**src/rtl/fib_pkg.sv**
```systemverilog
// Shared constants, register map and FSM encoding for the Fibonacci engine
// Wishbone controller.
package fib_pkg;

    localparam int N_W   = 8;
    localparam int FN_W  = 32;
    localparam int CNT_W = 9;

    localparam logic [1:0] CTRL   = 2'd0;
    localparam logic [1:0] STATUS = 2'd1;
    localparam logic [1:0] RESULT = 2'd2;
    localparam logic [1:0] IRQ    = 2'd3;

    localparam int STAT_BUSY     = 0;
    localparam int STAT_DONE     = 1;
    localparam int STAT_IRQ_EN   = 2;
    localparam int STAT_IRQ_PEND = 3;

    localparam int CTRL_START_BIT = 8;
    localparam int IRQ_EN_BIT     = 0;
    localparam int IRQ_CLR_BIT    = 1;

    typedef enum logic [1:0] {
        IDLE  = 2'd0,
        START = 2'd1,
        WAIT  = 2'd2,
        DONE  = 2'd3
    } fib_state_t;

    // Zero-extend n before adding the latency so n + lat never wraps.
    function automatic logic [CNT_W-1:0] cnt_load(input logic [N_W-1:0] n,
                                                  input logic [CNT_W-1:0] lat);
        return {1'b0, n} + lat;
    endfunction

endpackage

```
**src/rtl/fib_wb_ctrl.sv**
```systemverilog
// Wishbone slave that starts a Fibonacci engine and captures its result.
// Optional done interrupt enabled by defining FIB_WB_IRQ_EN.
module fib_wb_ctrl
    import fib_pkg::*;
#(
    parameter logic [31:0] BASE_ADDR = 32'h3000_0000,
    parameter int          FIB_LAT   = 2
) (
    input  logic            wb_clk_i,
    input  logic            wb_rst_i,
    input  logic            wbs_cyc_i,
    input  logic            wbs_stb_i,
    input  logic            wbs_we_i,
    input  logic [31:0]     wbs_adr_i,
    input  logic [31:0]     wbs_dat_i,
    input  logic [3:0]      wbs_sel_i,
    output logic            wbs_ack_o,
    output logic [31:0]     wbs_dat_o,
    output logic            fib_st,
    output logic [N_W-1:0]  fib_n,
    input  logic [FN_W-1:0] fib_fn
`ifdef FIB_WB_IRQ_EN
    ,
    output logic            irq
`endif
);

    localparam logic [CNT_W-1:0] LAT_C = CNT_W'(FIB_LAT);

    fib_state_t       state_r;
    logic [CNT_W-1:0] cnt_r;
    logic [FN_W-1:0]  result_r;

    logic             sel_s;
    logic             wr_s;
    logic [1:0]       off_s;
    logic             ctrl_wr_s;
    logic             start_req_s;
    logic [N_W-1:0]   n_next_s;
    logic             capture_s;
    logic             busy_s;
    logic             done_s;
    logic             irq_en_s;
    logic             irq_pend_s;
    logic [31:0]      rdata_s;
    logic             unused_s;

    // The ack term blocks re-selection, so a held strobe is acked every other cycle.
    assign sel_s       = wbs_cyc_i & wbs_stb_i & ~wbs_ack_o &
                         (wbs_adr_i[31:4] == BASE_ADDR[31:4]);
    assign wr_s        = sel_s & wbs_we_i;
    assign off_s       = wbs_adr_i[3:2];
    assign ctrl_wr_s   = wr_s & (off_s == CTRL);
    assign start_req_s = ctrl_wr_s & wbs_sel_i[1] & wbs_dat_i[CTRL_START_BIT];
    assign n_next_s    = wbs_sel_i[0] ? wbs_dat_i[N_W-1:0] : fib_n;
    assign capture_s   = (state_r == WAIT) && (cnt_r == {CNT_W{1'b0}});
    assign busy_s      = (state_r == START) || (state_r == WAIT);
    assign done_s      = (state_r == DONE);
    assign unused_s    = ^{wbs_adr_i[1:0], wbs_dat_i[31:9], wbs_sel_i[3:2]};

`ifdef FIB_WB_IRQ_EN
    logic irq_en_r;
    logic irq_pend_r;
    logic irq_wr_s;
    logic irq_en_nx_s;
    logic irq_pend_nx_s;

    assign irq_wr_s      = wr_s & (off_s == IRQ) & wbs_sel_i[0];
    assign irq_en_nx_s   = irq_wr_s ? wbs_dat_i[IRQ_EN_BIT] : irq_en_r;
    // A completion in the same cycle as a clear wins, so no done event is lost.
    assign irq_pend_nx_s = capture_s ? 1'b1 :
                           (irq_wr_s && wbs_dat_i[IRQ_CLR_BIT]) ? 1'b0 : irq_pend_r;
    assign irq_en_s      = irq_en_r;
    assign irq_pend_s    = irq_pend_r;

    // Interrupt enable, pending flag and registered interrupt line.
    always_ff @(posedge wb_clk_i or posedge wb_rst_i) begin
        if (wb_rst_i) begin
            irq_en_r   <= 1'b0;
            irq_pend_r <= 1'b0;
            irq        <= 1'b0;
        end else begin
            irq_en_r   <= irq_en_nx_s;
            irq_pend_r <= irq_pend_nx_s;
            irq        <= irq_en_nx_s & irq_pend_nx_s;
        end
    end
`else
    assign irq_en_s   = 1'b0;
    assign irq_pend_s = 1'b0;
`endif

    // Read data mux; write-only bits and unmapped fields read as zero.
    always_comb begin
        rdata_s = 32'd0;
        case (off_s)
            CTRL:    rdata_s = 32'd0;
            STATUS:  rdata_s = {28'd0, irq_pend_s, irq_en_s, done_s, busy_s};
            RESULT:  rdata_s = result_r;
            IRQ:     rdata_s = {31'd0, irq_en_s};
            default: rdata_s = 32'd0;
        endcase
    end

    // Bus response: one-cycle ack with read data valid only alongside it.
    always_ff @(posedge wb_clk_i or posedge wb_rst_i) begin
        if (wb_rst_i) begin
            wbs_ack_o <= 1'b0;
            wbs_dat_o <= 32'd0;
        end else begin
            wbs_ack_o <= sel_s;
            wbs_dat_o <= (sel_s && !wbs_we_i) ? rdata_s : 32'd0;
        end
    end

    // Engine sequencing FSM with index, latency counter and result capture.
    always_ff @(posedge wb_clk_i or posedge wb_rst_i) begin
        if (wb_rst_i) begin
            state_r  <= IDLE;
            fib_st   <= 1'b0;
            fib_n    <= {N_W{1'b0}};
            cnt_r    <= {CNT_W{1'b0}};
            result_r <= {FN_W{1'b0}};
        end else begin
            case (state_r)
                IDLE, DONE: begin
                    if (ctrl_wr_s) begin
                        fib_n <= n_next_s;
                    end else begin
                        fib_n <= fib_n;
                    end
                    if (start_req_s) begin
                        state_r <= START;
                        fib_st  <= 1'b1;
                        cnt_r   <= cnt_load(n_next_s, LAT_C);
                    end else begin
                        state_r <= state_r;
                        fib_st  <= 1'b0;
                    end
                end
                START: begin
                    state_r <= WAIT;
                    fib_st  <= 1'b0;
                end
                WAIT: begin
                    fib_st <= 1'b0;
                    if (cnt_r == {CNT_W{1'b0}}) begin
                        result_r <= fib_fn;
                        state_r  <= DONE;
                    end else begin
                        cnt_r <= cnt_r - {{(CNT_W-1){1'b0}}, 1'b1};
                    end
                end
                default: begin
                    state_r <= IDLE;
                    fib_st  <= 1'b0;
                end
            endcase
        end
    end

endmodule

```
**config.mk**
```make
export PLATFORM = ihp-sg13g2
export DESIGN_NAME = fib_wb_ctrl
export DESIGN_NICKNAME = d
export VERILOG_FILES = /design/src/rtl/fib_pkg.sv /design/src/rtl/fib_wb_ctrl.sv
export SDC_FILE = /design/constraint.sdc
export NUM_CORES = 1
export LEC_CHECK = 0
export BUFFER_PORTS_ARGS = -buffer_cell sg13g2_buf_2
export CAP_MARGIN = 20
export CORE_UTILIZATION = 50
export DETAILED_ROUTE_END_ITERATION = 6
export MAX_ROUTING_LAYER = Metal4
export PLACE_DENSITY = 0.81
export SLEW_MARGIN = 25
export SYNTH_ARGS = -nofsm -noshare
export SYNTH_HDL_FRONTEND = slang
export SYNTH_SLANG_ARGS = --single-unit
```
**constraint.sdc**
```tcl
create_clock -name wb_clk_i -period 2.6 [get_ports wb_clk_i]
set_input_delay 0.52 -clock wb_clk_i [delete_from_list [all_inputs] [get_ports wb_clk_i]]
set_output_delay 0.52 -clock wb_clk_i [all_outputs]
set_load 0.03 [all_outputs]
```
**ihp-sg13g2_excerpts/config.mk**
```make
# Excerpt of ihp-sg13g2/config.mk
# A value set with ?= is a default, which the design's own settings replace.
export DONT_USE_CELLS += \
sg13g2_lgcp_1 \
sg13g2_sighold \
sg13g2_slgcp_1 \
sg13g2_dfrbp_2
export IO_PLACER_V ?= Metal2
export IO_PLACER_H ?= Metal3
export CORE_MARGIN ?= 17.5
export PLACE_DENSITY ?= 0.65
export MIN_ROUTING_LAYER    ?= Metal2
export MAX_ROUTING_LAYER    ?= Metal5
```
**ihp-sg13g2_excerpts/tech.lef**
```lef
# Excerpt of ihp-sg13g2/lef/sg13g2_tech.lef
LAYER Metal1
  TYPE ROUTING ;
  DIRECTION HORIZONTAL ;
  PITCH 0.42 ;
  WIDTH 0.16 ;
END Metal1
LAYER Metal2
  TYPE ROUTING ;
  DIRECTION VERTICAL ;
  PITCH 0.48 ;
  WIDTH 0.20 ;
END Metal2
LAYER Metal3
  TYPE ROUTING ;
  DIRECTION HORIZONTAL ;
  PITCH 0.42 ;
  WIDTH 0.20 ;
END Metal3
LAYER Metal4
  TYPE ROUTING ;
  DIRECTION VERTICAL ;
  PITCH 0.48 ;
  WIDTH 0.20 ;
END Metal4
LAYER Metal5
  TYPE ROUTING ;
  DIRECTION HORIZONTAL ;
  PITCH 0.42 ;
  WIDTH 0.20 ;
END Metal5
# Excerpt of ihp-sg13g2/lef/sg13g2_stdcell.lef
SITE CoreSite
  CLASS CORE ;
  SIZE 0.48 BY 3.78 ;
END CoreSite
```
**ihp-sg13g2_excerpts/setRC.tcl**
```tcl
# Excerpt of ihp-sg13g2/setRC.tcl
# Resistance in kohm and capacitance in pF, per um of wire. Final timing uses extracted values instead.
set_layer_rc -layer Metal2 -resistance 2.53519E-03 -capacitance 1.69121E-04
set_layer_rc -layer Metal3 -resistance 1.54329E-03 -capacitance 1.82832E-04
set_layer_rc -layer Metal4 -resistance 6.31424E-04 -capacitance 1.66454E-04
set_layer_rc -layer Metal5 -resistance 6.84051E-04 -capacitance 8.57431E-05
set_wire_rc -signal -resistance 2.07259E-03 -capacitance 1.73072E-04
set_wire_rc -clock -resistance 2.48603E-03 -capacitance 1.44812E-04
```
**ihp-sg13g2_excerpts/cells.lib**
```liberty
/* Excerpt of the cell library that the flow read, with its values unchanged. Cells: for some kinds
   of gate, the type with the most total area after synthesis of the first run. Some cells of the
   worst setup path after synthesis of the first run are included. Some of that path's arcs have
   their delay table, in full. Further tables are examples, with their first few index points only.
   Other cells, attributes and tables are omitted. */
/* ihp-sg13g2/lib/sg13g2_stdcell_typ_1p20V_25C.lib */
library (sg13g2_stdcell_typ_1p20V_25C) {
  delay_model : table_lookup;
  capacitive_load_unit (1,pf);
  leakage_power_unit : "1pW";
  time_unit : "1ns";
  voltage_unit : "1V";
  nom_temperature : 25;
  nom_voltage : 1.2;
  operating_conditions (sg13g2_stdcell_typ_1p20V_25C) {
    process : 1;
    temperature : 25;
    voltage : 1.2;
  }
  power_lut_template (POWER_7x7ds1) {
    variable_1 : input_transition_time;
    variable_2 : total_output_net_capacitance;
  }
  lu_table_template (TIMING_DELAY_7x7ds1) {
    variable_1 : input_net_transition;
    variable_2 : total_output_net_capacitance;
  }
  power_lut_template (passive_POWER_7x1ds1) {
    variable_1 : input_transition_time;
  }
  cell (sg13g2_and2_1) {
    area : 9.072;
    cell_leakage_power : 137.61;
    pin (X) {
      direction : "output";
      function : "(A*B)";
    }
    pin (A) {
      direction : "input";
      capacitance : 0.00254256;
    }
    pin (B) {
      direction : "input";
      capacitance : 0.00253612;
    }
  }
  cell (sg13g2_dfrbpq_1) {
    area : 48.9888;
    cell_leakage_power : 510.516;
    pin (Q) {
      direction : "output";
      function : "IQ";
    }
    pin (CLK) {
      direction : "input";
      capacitance : 0.00276968;
      internal_power () {
        rise_power (passive_POWER_7x1ds1) {
          index_1 ("0.0186, 0.0966, 0.174");
          values ( \
            "0.0110468, 0.0106605, 0.0106869" \
          );
        }
      }
    }
    pin (D) {
      direction : "input";
      capacitance : 0.00141962;
    }
    pin (RESET_B) {
      direction : "input";
      capacitance : 0.00508666;
    }
    ff (IQ,IQN) {
      clear : "RESET_B'";
      clocked_on : "CLK";
      next_state : "D";
    }
  }
  cell (sg13g2_mux2_1) {
    area : 18.144;
    cell_leakage_power : 246.339;
    pin (X) {
      direction : "output";
      function : "(!S*A0)+(S*A1)";
      internal_power () {
        related_pin : "S";
        rise_power (POWER_7x7ds1) {
          index_1 ("0.0186, 0.0966");
          index_2 ("0.001, 0.0234");
          values ( \
            "0.00907677, 0.00945737", \
            "0.00898543, 0.00934673" \
          );
        }
      }
    }
    pin (A0) {
      direction : "input";
      capacitance : 0.00278055;
    }
    pin (A1) {
      direction : "input";
      capacitance : 0.00288461;
    }
    pin (S) {
      direction : "input";
      capacitance : 0.00505031;
    }
  }
  cell (sg13g2_nand4_1) {
    area : 10.8864;
    pin (Y) {
      direction : "output";
      function : "!(A*B*C*D)";
      timing () {
        related_pin : "C";
        timing_sense : negative_unate;
        timing_type : combinational;
        cell_fall (TIMING_DELAY_7x7ds1) {
          index_1 ("0.0186, 0.0966, 0.174, 0.3294, 0.6408, 1.263, 2.5074");
          index_2 ("0.001, 0.0234, 0.039, 0.0648, 0.108, 0.18, 0.3");
          values ( \
            "0.0791897, 0.257114, 0.379621, 0.581898, 0.920276, 1.48483, 2.42468", \
            "0.10484, 0.287102, 0.410026, 0.612881, 0.951772, 1.51633, 2.45636", \
            "0.122763, 0.31317, 0.436788, 0.639716, 0.978718, 1.5433, 2.48382", \
            "0.149237, 0.359991, 0.487556, 0.692292, 1.03187, 1.59691, 2.53813", \
            "0.184844, 0.43981, 0.57861, 0.793643, 1.13878, 1.70466, 2.64554", \
            "0.231357, 0.56474, 0.728882, 0.968928, 1.3381, 1.91894, 2.86522", \
            "0.305536, 0.750595, 0.96008, 1.24848, 1.67121, 2.30329, 3.28792" \
          );
        }
      }
    }
    pin (A) {
      direction : "input";
      capacitance : 0.00287103;
    }
    pin (B) {
      direction : "input";
      capacitance : 0.00301034;
    }
    pin (C) {
      direction : "input";
      capacitance : 0.00302907;
    }
    pin (D) {
      direction : "input";
      capacitance : 0.00299934;
    }
  }
  cell (sg13g2_or3_2) {
    area : 14.5152;
    pin (X) {
      direction : "output";
      function : "(A+B+C)";
      timing () {
        related_pin : "A";
        timing_sense : positive_unate;
        timing_type : combinational;
        cell_fall (TIMING_DELAY_7x7ds1) {
          index_1 ("0.0186, 0.0966, 0.174, 0.3294, 0.6408, 1.263, 2.5074");
          index_2 ("0.001, 0.0468, 0.078, 0.1296, 0.216, 0.36, 0.6");
          values ( \
            "0.167108, 0.257825, 0.298744, 0.360392, 0.458509, 0.61879, 0.885058", \
            "0.194383, 0.285691, 0.326609, 0.388146, 0.486433, 0.646721, 0.913006", \
            "0.214708, 0.30635, 0.347315, 0.409111, 0.50716, 0.66766, 0.933847", \
            "0.246853, 0.341083, 0.382763, 0.444765, 0.543171, 0.703945, 0.970135", \
            "0.293799, 0.39359, 0.436431, 0.499979, 0.59889, 0.759846, 1.02628", \
            "0.355296, 0.466998, 0.511612, 0.577817, 0.676934, 0.837591, 1.10472", \
            "0.433351, 0.563854, 0.615027, 0.684058, 0.786925, 0.950371, 1.21711" \
          );
        }
      }
    }
    pin (A) {
      direction : "input";
      capacitance : 0.00258569;
    }
    pin (B) {
      direction : "input";
      capacitance : 0.00252154;
    }
    pin (C) {
      direction : "input";
      capacitance : 0.00239671;
    }
  }
}
```
Use of the excerpt's cells after synthesis of the first run
- cells by type (cell type ; count ; area (um^2)):
    dfrbpq_1 ; 85 ; 4164.0
    mux2_1 ; 47 ; 852.8
    and2_1 ; 35 ; 317.5
    nand4_1 ; 6 ; 65.3
    or3_2 ; 1 ; 14.5
    types not in the excerpt (27) ; 130 ; 1326.1
    total ; 304 ; 6740.3

Worst setup path after synthesis of the first run, arc by arc
Ideal clock, no wire load.
- path type: input -> register
- input arrival: 0.5200 ns
- arc by arc (cell type ; pins ; transitions ; slew at the input (ns) ; output load (pF) ; cell delay (ns) ; arrival at the output (ns)):
    nor4_2 ; B -> Y ; fall -> rise ; 0.0000 ; 0.0031 ; 0.1132 ; 0.6332
    nand4_1 ; C -> Y ; rise -> fall ; 0.0922 ; 0.0082 ; 0.1615 ; 0.7947
    or3_2 ; A -> X ; fall -> fall ; 0.1290 ; 0.0142 ; 0.2293 ; 1.0240
    nor4_2 ; D -> Y ; fall -> rise ; 0.0596 ; 0.0261 ; 0.2277 ; 1.2517
    buf_8 ; A -> X ; rise -> rise ; 0.2771 ; 0.0259 ; 0.1524 ; 1.4042
    and2_1 ; B -> X ; rise -> rise ; 0.0382 ; 0.0014 ; 0.0799 ; 1.4841
- arrival time: 1.4841 ns
- required time: 2.4841 ns
- path slack: 1.0000 ns

==> results of run 1 <==
## cell usage after synthesis (2+ instances only)
| cell type | number |
|---|---|
| nor4_1 | 2 |
| a22oi_1 | 5 |
| xor2_1 | 2 |
| a21oi_1 | 6 |
| inv_1 | 9 |
| and3_1 | 3 |
| buf_8 | 3 |
| nand2_1 | 12 |
| nor3_1 | 9 |
| nor2_1 | 11 |
| o21ai_1 | 12 |
| buf_1 | 4 |
| nor4_2 | 5 |
| a221oi_1 | 4 |
| buf_2 | 5 |
| a21o_1 | 4 |
| nand3_1 | 9 |
| and2_1 | 35 |
| dfrbpq_1 | 85 |
| nand4_1 | 6 |
| xnor2_1 | 3 |
| nand2b_1 | 6 |
| nand3b_1 | 2 |
| mux2_1 | 47 |
| nor2b_1 | 8 |
## worst max-delay path, cell delays in order
cell and delay [ns]:
buf_2 0.06, nor4_2 0.16, nand4_1 0.19, or3_2 0.24, nor4_2 0.29, buf_1 0.16, buf_1 0.15, and2_1 0.12
## worst max path at each step
stage                   from           end  cells past startpoint
4_1_cts         wbs_adr_i[4]  wbs_dat_o[4]                      8
3_3_place_gp    wbs_adr_i[4]  wbs_dat_o[5]                      8
2_1_floorplan       wb_rst_i      cnt_r[0]                      1
3_5_place_dp    wbs_adr_i[4]  wbs_dat_o[4]                      8
5_1_grt           state_r[1]  result_r[27]                      6
6_report       wbs_adr_i[31]  wbs_dat_o[4]                      8
## layer usage
layer / vias to the layer above / GRT usage (%)
Metal1: 1454 / -
Metal2: 1157 / 18.9
Metal3: 29 / 11.3
Metal4: 0 / 0
Metal5: - / -
## report_power, final
part | switching (mW) | internal (mW)
clock network | 0.333 | 0.476
registers | 0.00749 | 1.76
logic | 0.0444 | 0.0548
## logic make-up after synthesis
kind of cell / share of synthesized area [%]
flops: 61.8
simple gates: 16.6
compound gates: 4.84
mux: 12.7
buf+inv: 3.10
xor+xnor: 1.08
## area by class of cell
class	instances	area, µm²
clock inverter	11	59.9
clock buffer	17	392
multi-input combinational	197	2370
inverter	9	49.0
fill	619	4800
sequential	85	4160
timing repair buffer	147	1280
## flip-flops by register name (all words and copies together) (netlist names)
signal,count
wbs_dat_o,32
cnt_r,9
state_r,2
fib_st,1
result_r,32
fib_n,8
wbs_ack_o,1
==> results.py, run 1 <==
metrics = {
    "outcome": {
        "status": "complete, but fails checks",
        "violations": "max-fanout violations",
    },
    "route": {
        "drt.antenna.violating_nets": 0,
        "drt_iter0_markers": 122,
        "dr.pass1.iters": 4,
        "wl_metal2_um": 6810,
        "viasPerCell": 5.67,
        "metal4_length_um": 126,
        "dr.max_layer_used": "Metal4",
        "vias": 2640,
        "drc": 0,
        "drt-total-wl_um": 12100,
        "wl_metal3_um": 5140,
        "drt-wirelength-per-cell_um": 25.9,
    },
    "global_route": {
        "antenna_found_initial": 0,
        "grt_max_degree": 17,
        "grt_pass1_wl_um": 18600,
        "gr-usage-all-layers_pct": 10.2,
        "overflow": 0,
        "first_global_vias": 2865,
    },
    "placed_design": {
        "dp_cells": 438,
        "gp_congestion": 0.761,
        "dp_hpwl_um": 9500,
        "pre_cts_slack_ns": 0.606,
        "port_buffers": 119,
        "placed_area_mm2": 0.00786,
    },
    "critical_path": {
        "crit-reg2reg-capture": "wbs_dat_o[4]",
        "cp-end-kind": "flop",
        "crit_path_start_kind": "input port",
        "required_ns": 2.81,
        "cp.arrival_ns": 1.88,
        "worstRegToRegCells": 7,
        "r2r_setup_slack_ns": 0.97,
        "r2r_start": "wbs_ack_o",
        "worst-setup-path-type": "input port to flop",
        "path_max_fanout": 8,
    },
    "synth": {
        "ys_warn_count": 1,
        "yosys.area.top_type_share_pct": 61.8,
        "syn_area_per_cell_um2": 22.2,
        "syn_area_mm2": 0.00674,
        "synth_top_area_cell": "dfrbpq_1",
        "netlist_instances": 304,
        "synth_flop_cell": "dfrbpq_1",
        "ys_seq_elements": 85,
        "synth_seq_area_share_pct": 61.8,
        "syn_nets": 409,
        "synth_area_leaders": "dfrbpq_1 (62%), mux2_1 (13%), and2_1 (4.7%), nor4_2 (1.6%), o21ai_1 (1.6%)",
        "synthDistinctLibCells": 32,
    },
    "timing": {
        "drv_fanout": 1,
        "fin_crit_ns": 1.67,
        "fin_skew_ns": 0.00519,
        "setup_ws_ns": 0.932,
        "report.final.slew_viol_count": 0,
        "finalSetupTns_ns": 0,
        "max_freq_mhz": 599,
        "final-setup-viol-count": 0,
        "finalHoldViolCount": 0,
        "worstMarginPinSlew_ns": 0.348,
        "rsz0062_at_grt": "no",
        "whs_ns": 0.268,
        "fin_crit_sh_pct": 64.2,
        "relSlewSlack_pct": 86.1,
    },
    "die": {
        "die_h_um": 151,
        "rows": 30,
        "ioPinCount": 147,
        "core-area_mm2": 0.0131,
        "taps": 0,
        "start_util_pct": 51.4,
        "die_area_mm2": 0.0228,
        "dieWidth_um": 151,
    },
    "clock_network": {
        "clk_pin_slew_ns": 0.03,
        "clockRootBuffer": "buf_4",
        "hold_buffers": 0,
        "clock_latency_ns": 0.33,
        "post_cts.repair.setup_buffers": 0,
        "cts-resized-gates": 0,
        "numCtsBuffers": 17,
        "htreeDepth": 4,
        "cts.path.max_buffers": 2,
        "cts_tree": "built",
        "clkSinkCount": 85,
    },
    "power_and_ir_drop": {
        "p_leak_nw": 361,
        "ir_drop_mv": 4.12,
        "powerDensity_mw_per_mm2": 322,
        "p_total_mw": 2.67,
    },
    "cells_and_area": {
        "nNetsFinal": 562,
        "final_core_util_pct": 63.4,
        "stdcell_count": 466,
        "drive_gt1_share_pct": 30.7,
        "synthToLayoutAreaGrowth_pct": 23.4,
        "postLayoutCellArea_mm2": 0.00832,
        "n_antenna_cell": 0,
        "mostFrequentLayoutCells": "buf_2 (119), dfrbpq_1 (85), mux2_1 (47), and2_1 (35), buf_1 (28)",
        "final_common_cell": "buf_2",
    },
    "min_path": {
        "holdPathEnd": "wbs_dat_o[7]",
        "hold_path.startpoint": "result_r[7]",
        "min_path_cells": 1,
        "hp-class": "flop to flop",
    },
    "job": {
        "cap_violations": 0,
    },
}
No activity file was read; power rests on OpenSTA's default activity.
==> run 2, diff against run 1 <==
clock period = 1.6 ns   (was 2.6 ns; I/O delays follow)
==> results.py, run 2 (same netlist as run 1, synthesis figures left out) <==
metrics = {
    "outcome": {
        "status": "complete, but fails checks",
        "violations": "max-fanout violations",
    },
    "die": {
        "ioPinCount": 147,
        "rows": 30,
        "taps": 0,
        "start_util_pct": 51.4,
        "core-area_mm2": 0.0131,
        "die_h_um": 151,
        "die_area_mm2": 0.0228,
        "dieWidth_um": 151,
    },
    "clock_network": {
        "cts-resized-gates": 0,
        "clk_pin_slew_ns": 0.04,
        "hold_buffers": 0,
        "clkSinkCount": 85,
        "numCtsBuffers": 17,
        "clock_latency_ns": 0.34,
        "cts.path.max_buffers": 2,
        "post_cts.repair.setup_buffers": 0,
        "clockRootBuffer": "buf_4",
        "cts_tree": "built",
        "htreeDepth": 4,
    },
    "cells_and_area": {
        "reg_top3": "result_r x32, wbs_dat_o x32, cnt_r x9",
        "fillers": 649,
        "synthToLayoutAreaGrowth_pct": 24.4,
        "n_antenna_cell": 0,
        "drive_gt1_share_pct": 32.0,
        "final_common_cell": "buf_2",
        "final_core_util_pct": 63.9,
        "mostFrequentLayoutCells": "buf_2 (125), dfrbpq_1 (85), mux2_1 (47), and2_1 (35), buf_1 (27)",
        "stdcell_count": 472,
        "nNetsFinal": 568,
    },
    "route": {
        "drt_iter0_markers": 176,
        "wl_metal3_um": 5370,
        "vias": 2689,
        "dr.pass1.iters": 4,
        "drt.antenna.violating_nets": 0,
        "viasPerCell": 5.70,
        "drt-total-wl_um": 12500,
        "drt-wirelength-per-cell_um": 26.4,
        "dr.max_layer_used": "Metal4",
        "wl_metal2_um": 6850,
        "metal4_length_um": 230,
        "drc": 0,
    },
    "global_route": {
        "gr-usage-all-layers_pct": 10.4,
        "antenna_found_initial": 0,
        "first_global_vias": 2915,
        "grt_max_degree": 17,
        "grt_pass1_wl_um": 18900,
        "overflow": 0,
    },
    "placed_design": {
        "dp_hpwl_um": 9990,
        "dp_cells": 444,
        "gp_congestion": 0.763,
        "port_buffers": 119,
    },
    "critical_path": {
        "crit_path_start_kind": "flop",
        "cp-end-kind": "flop",
        "r2r_setup_slack_ns": 0.16,
        "cp.arrival_ns": 1.66,
        "required_ns": 1.82,
        "crit-reg2reg-capture": "fib_n[4]",
        "r2r_start": "wbs_ack_o",
        "worstRegToRegCells": 6,
        "path_max_fanout": 6,
        "worst-setup-path-type": "flop to flop",
    },
    "timing": {
        "fin_crit_ns": 1.44,
        "fin_crit_sh_pct": 90.2,
        "drv_fanout": 1,
        "finalHoldViolCount": 0,
        "final-setup-viol-count": 0,
        "report.final.slew_viol_count": 0,
        "whs_ns": 0.151,
        "rsz0062_at_grt": "no",
        "relSlewSlack_pct": 89.9,
        "fin_skew_ns": 0.00445,
        "worstMarginPinSlew_ns": 0.253,
        "finalSetupTns_ns": 0,
        "max_freq_mhz": 693,
    },
    "power_and_ir_drop": {
        "ir_drop_mv": 5.42,
        "powerDensity_mw_per_mm2": 518,
        "p_total_mw": 4.34,
        "p_leak_nw": 351,
    },
    "min_path": {
        "hp-class": "input port to flop",
        "holdPathEnd": "wbs_dat_o[0]",
        "hold_path.startpoint": "wbs_we_i",
        "min_path_cells": 2,
    },
    "job": {
        "cap_violations": 0,
    },
}
## run 2: changes by cell type in the layout (fill, tap and decap cells not counted)
cell,before,now
buf_1,28,27
buf_2,119,125
buf_8,16,17
inv_1,20,19
inv_2,0,1
## run 2: area by class of cell
type,count,area (µm²),area share (%)
clock buffer,17,392,4.67
clock inverter,11,59.9,0.714
inverter,9,50.8,0.606
multi-input combinational,197,2370,28.2
sequential,85,4160,49.6
timing repair buffer,153,1350,16.1
## run 2: routing by layer
metal / global-route usage (%) / vias up
Metal5: - / -
Metal4: 0 / 0
Metal3: 11.6 / 43
Metal2: 19.3 / 1188
Metal1: - / 1458
## run 2: how the worst max path moves through the flow
stage / startpoint / endpoint / slack (ns) / cells past startpoint
2_1_floorplan: wbs_adr_i[4] / wbs_dat_o[10] / 0.20 / 6
3_3_place_gp: wbs_adr_i[4] / fib_n[4] / -0.003 / 7
3_5_place_dp: wbs_adr_i[17] / fib_n[4] / -0.03 / 7
4_1_cts: wbs_ack_o / fib_n[4] / 0.16 / 6
5_1_grt: wbs_ack_o / fib_n[4] / 0.07 / 6
6_report: wbs_ack_o / fib_n[4] / 0.16 / 6
## run 2: stage by stage
step / worst slack (ns) / instance area, µm²
final: 0.156 / 8390
after global routing: 0.0674 / 8390
after CTS: 0.157 / 8390
after detailed placement: -0.0297 / 7940
after global placement: -0.00283 / 7940
after floorplan: 0.200 / 6740
## run 2: worst max-delay path: stages, from the launching register on
cell and delay (ns):
dfrbpq_1 0.19, nor4_2 0.14, nand4_1 0.15, buf_1 0.10, nor4_1 0.24, and3_1 0.30, mux2_1 0.20
## run 2: report_power, final
part / total (mW) / internal, mW / switching, mW
combinational: 0.163 / 0.0904 / 0.0725
sequential: 2.87 / 2.86 / 0.0120
clock: 1.31 / 0.774 / 0.538
total: 4.34 / 3.72 / 0.622
==> run 3, diff against run 2 <==
CORE_MARGIN = 20   (was unset)
==> results.py, run 3 (same netlist as run 1, synthesis figures left out) <==
metrics = {
    "outcome": {
        "status": "complete, but fails checks",
        "violations": "max-fanout violations",
    },
    "min_path": {
        "holdPathEnd": "wbs_dat_o[0]",
        "hp-class": "input port to flop",
        "hold_path.startpoint": "wbs_we_i",
        "min_path_cells": 2,
    },
    "timing": {
        "fin_skew_ns": 0.00387,
        "fin_crit_ns": 1.46,
        "report.final.slew_viol_count": 0,
        "finalHoldViolCount": 0,
        "drv_fanout": 1,
        "finalSetupTns_ns": 0,
        "worstMarginPinSlew_ns": 0.277,
        "relSlewSlack_pct": 89.0,
        "final-setup-viol-count": 0,
        "fin_crit_sh_pct": 91.2,
        "max_freq_mhz": 685,
        "whs_ns": 0.160,
        "rsz0062_at_grt": "no",
    },
    "route": {
        "dr.pass1.iters": 4,
        "drt-total-wl_um": 12700,
        "vias": 2752,
        "drt_iter0_markers": 130,
        "drt.antenna.violating_nets": 0,
        "drt-wirelength-per-cell_um": 26.8,
        "viasPerCell": 5.78,
        "drc": 0,
    },
    "critical_path": {
        "worst-setup-path-type": "flop to flop",
        "crit_top_cell": "nor4_2",
        "path_delay_family": "simple AND/OR/NAND/NOR gates",
        "crit-reg2reg-capture": "wbs_dat_o[29]",
        "r2r_setup_slack_ns": 0.14,
        "cp_num_buf_inv": 2,
        "r2r_start": "wbs_ack_o",
        "required_ns": 1.81,
        "worstPathCellList": "nor4_2, nand4_1, or3_2, nor4_2, buf_8, buf_1, and2_1",
        "cp-end-kind": "flop",
        "crit_path_start_kind": "flop",
        "slowest_stage": "or3_2",
        "path_max_fanout": 8,
        "slowest_delay_ns": 0.25,
        "worstRegToRegCells": 7,
        "cp.arrival_ns": 1.67,
    },
    "global_route": {
        "overflow": 0,
        "first_global_vias": 2923,
        "grt_pass1_wl_um": 19400,
        "antenna_found_initial": 0,
        "grt_max_degree": 17,
        "gr-usage-all-layers_pct": 9.96,
    },
    "power_and_ir_drop": {
        "internal_power_mw": 3.72,
        "powerDensity_mw_per_mm2": 514,
        "switching_share_pct": 14.1,
        "ir_drop_mv": 4.13,
        "pwr-share-comb_pct": 3.8,
        "pwr-share-clk_pct": 29.9,
        "switchingPower_mw": 0.610,
        "p_leak_nw": 354,
        "p_seq_share_pct": 66.3,
    },
    "clock_network": {
        "cts-resized-gates": 0,
        "cts.path.max_buffers": 2,
        "clk_pin_slew_ns": 0.03,
        "clkSinkCount": 85,
        "post_cts.repair.setup_buffers": 0,
        "clockRootBuffer": "buf_4",
        "cts_tree": "built",
        "numCtsBuffers": 17,
        "htreeDepth": 4,
        "hold_buffers": 0,
        "clock_latency_ns": 0.33,
    },
    "placed_design": {
        "dp_hpwl_um": 10400,
        "placed_area_mm2": 0.00797,
        "gp_congestion": 0.788,
        "port_buffers": 119,
    },
    "cells_and_area": {
        "synthToLayoutAreaGrowth_pct": 25.0,
        "drive_gt1_share_pct": 31.7,
        "seqCellArea_mm2": 0.00416,
        "nNetsFinal": 572,
        "final_core_util_pct": 64.2,
        "reg_top3": "result_r x32, wbs_dat_o x32, cnt_r x9",
        "n_antenna_cell": 0,
        "final_common_cell": "buf_2",
        "fillers": 624,
        "mostFrequentLayoutCells": "buf_2 (124), dfrbpq_1 (85), mux2_1 (47), and2_1 (35), buf_1 (31)",
        "postLayoutCellArea_mm2": 0.00842,
        "multi_input_area_mm2": 0.00237,
    },
    "die": {
        "ioPinCount": 147,
        "die_area_mm2": 0.0244,
        "dieWidth_um": 156,
        "rows": 30,
        "core-area_mm2": 0.0131,
        "start_util_pct": 51.4,
        "die_h_um": 156,
        "taps": 0,
    },
    "job": {
        "cap_violations": 0,
    },
}
==> run 3: cell types whose count changed in the layout (fill, tap and decap cells not counted) <==
cell	previous run	this run
buf_1	27	31
buf_2	125	124
buf_4	1	2
==> run 3: final cells by class <==
| type | count | area share, % |
|---|---|---|
| repair buffers | 157 | 16.5 |
| inverters | 9 | 0.603 |
| clock buffers | 17 | 4.65 |
| clock inverters | 11 | 0.711 |
| multi-input cells | 197 | 28.1 |
| flip-flops and latches | 85 | 49.4 |
==> run 3: worst reg2reg max path, delay by kind of cell (launching register included) <==
family,cells,stage delay (ns)
simple gates,5,0.88
buf+inv,2,0.26
flops,1,0.19
==> run 3: through the flow <==
| step | power (mW) | worst slack (ns) | instances |
|---|---|---|---|
| finish | 4.33 | 0.141 | 476 |
| floorplan | 2.97 | 0.200 | 304 |
| detailed placement | 3.06 | -0.0300 | 448 |
| global route | 4.45 | 0.0330 | 476 |
| global placement | 3.05 | 0.0181 | 447 |
| CTS | 4.36 | 0.121 | 476 |
==> run 3: worst max path at each step <==
stage | from | end | slack [ns] | cells after the start
detailed placement | wbs_adr_i[4] | wbs_dat_o[21] | -0.03 | 8
floorplan | wbs_adr_i[4] | wbs_dat_o[10] | 0.20 | 6
CTS | wbs_ack_o | wbs_dat_o[29] | 0.12 | 7
global placement | wbs_adr_i[4] | wbs_dat_o[29] | 0.02 | 8
global route | wbs_ack_o | wbs_dat_o[29] | 0.03 | 7
finish | wbs_ack_o | wbs_dat_o[29] | 0.14 | 7
==> run 3: layer usage <==
layer	vias to the layer above	wire, µm	GRT usage [%]	part of all wire (%)
Metal3	41	5470	11.0	43
Metal2	1245	7060	18.5	55
Metal1	1466	-	-	-
Metal5	-	0	-	0
Metal4	0	202	0.0381	1.6
==> run 3: power groups by stage <==
stage | registers (mW) | logic [mW] | clock network [mW]
2_1_floorplan | 2.89 | 0.0716 | 0
3_3_place_gp | 2.90 | 0.158 | 0
3_5_place_dp | 2.90 | 0.165 | 0
4_1_cts | 2.87 | 0.166 | 1.32
5_1_grt | 2.87 | 0.181 | 1.40
6_report | 2.87 | 0.166 | 1.30
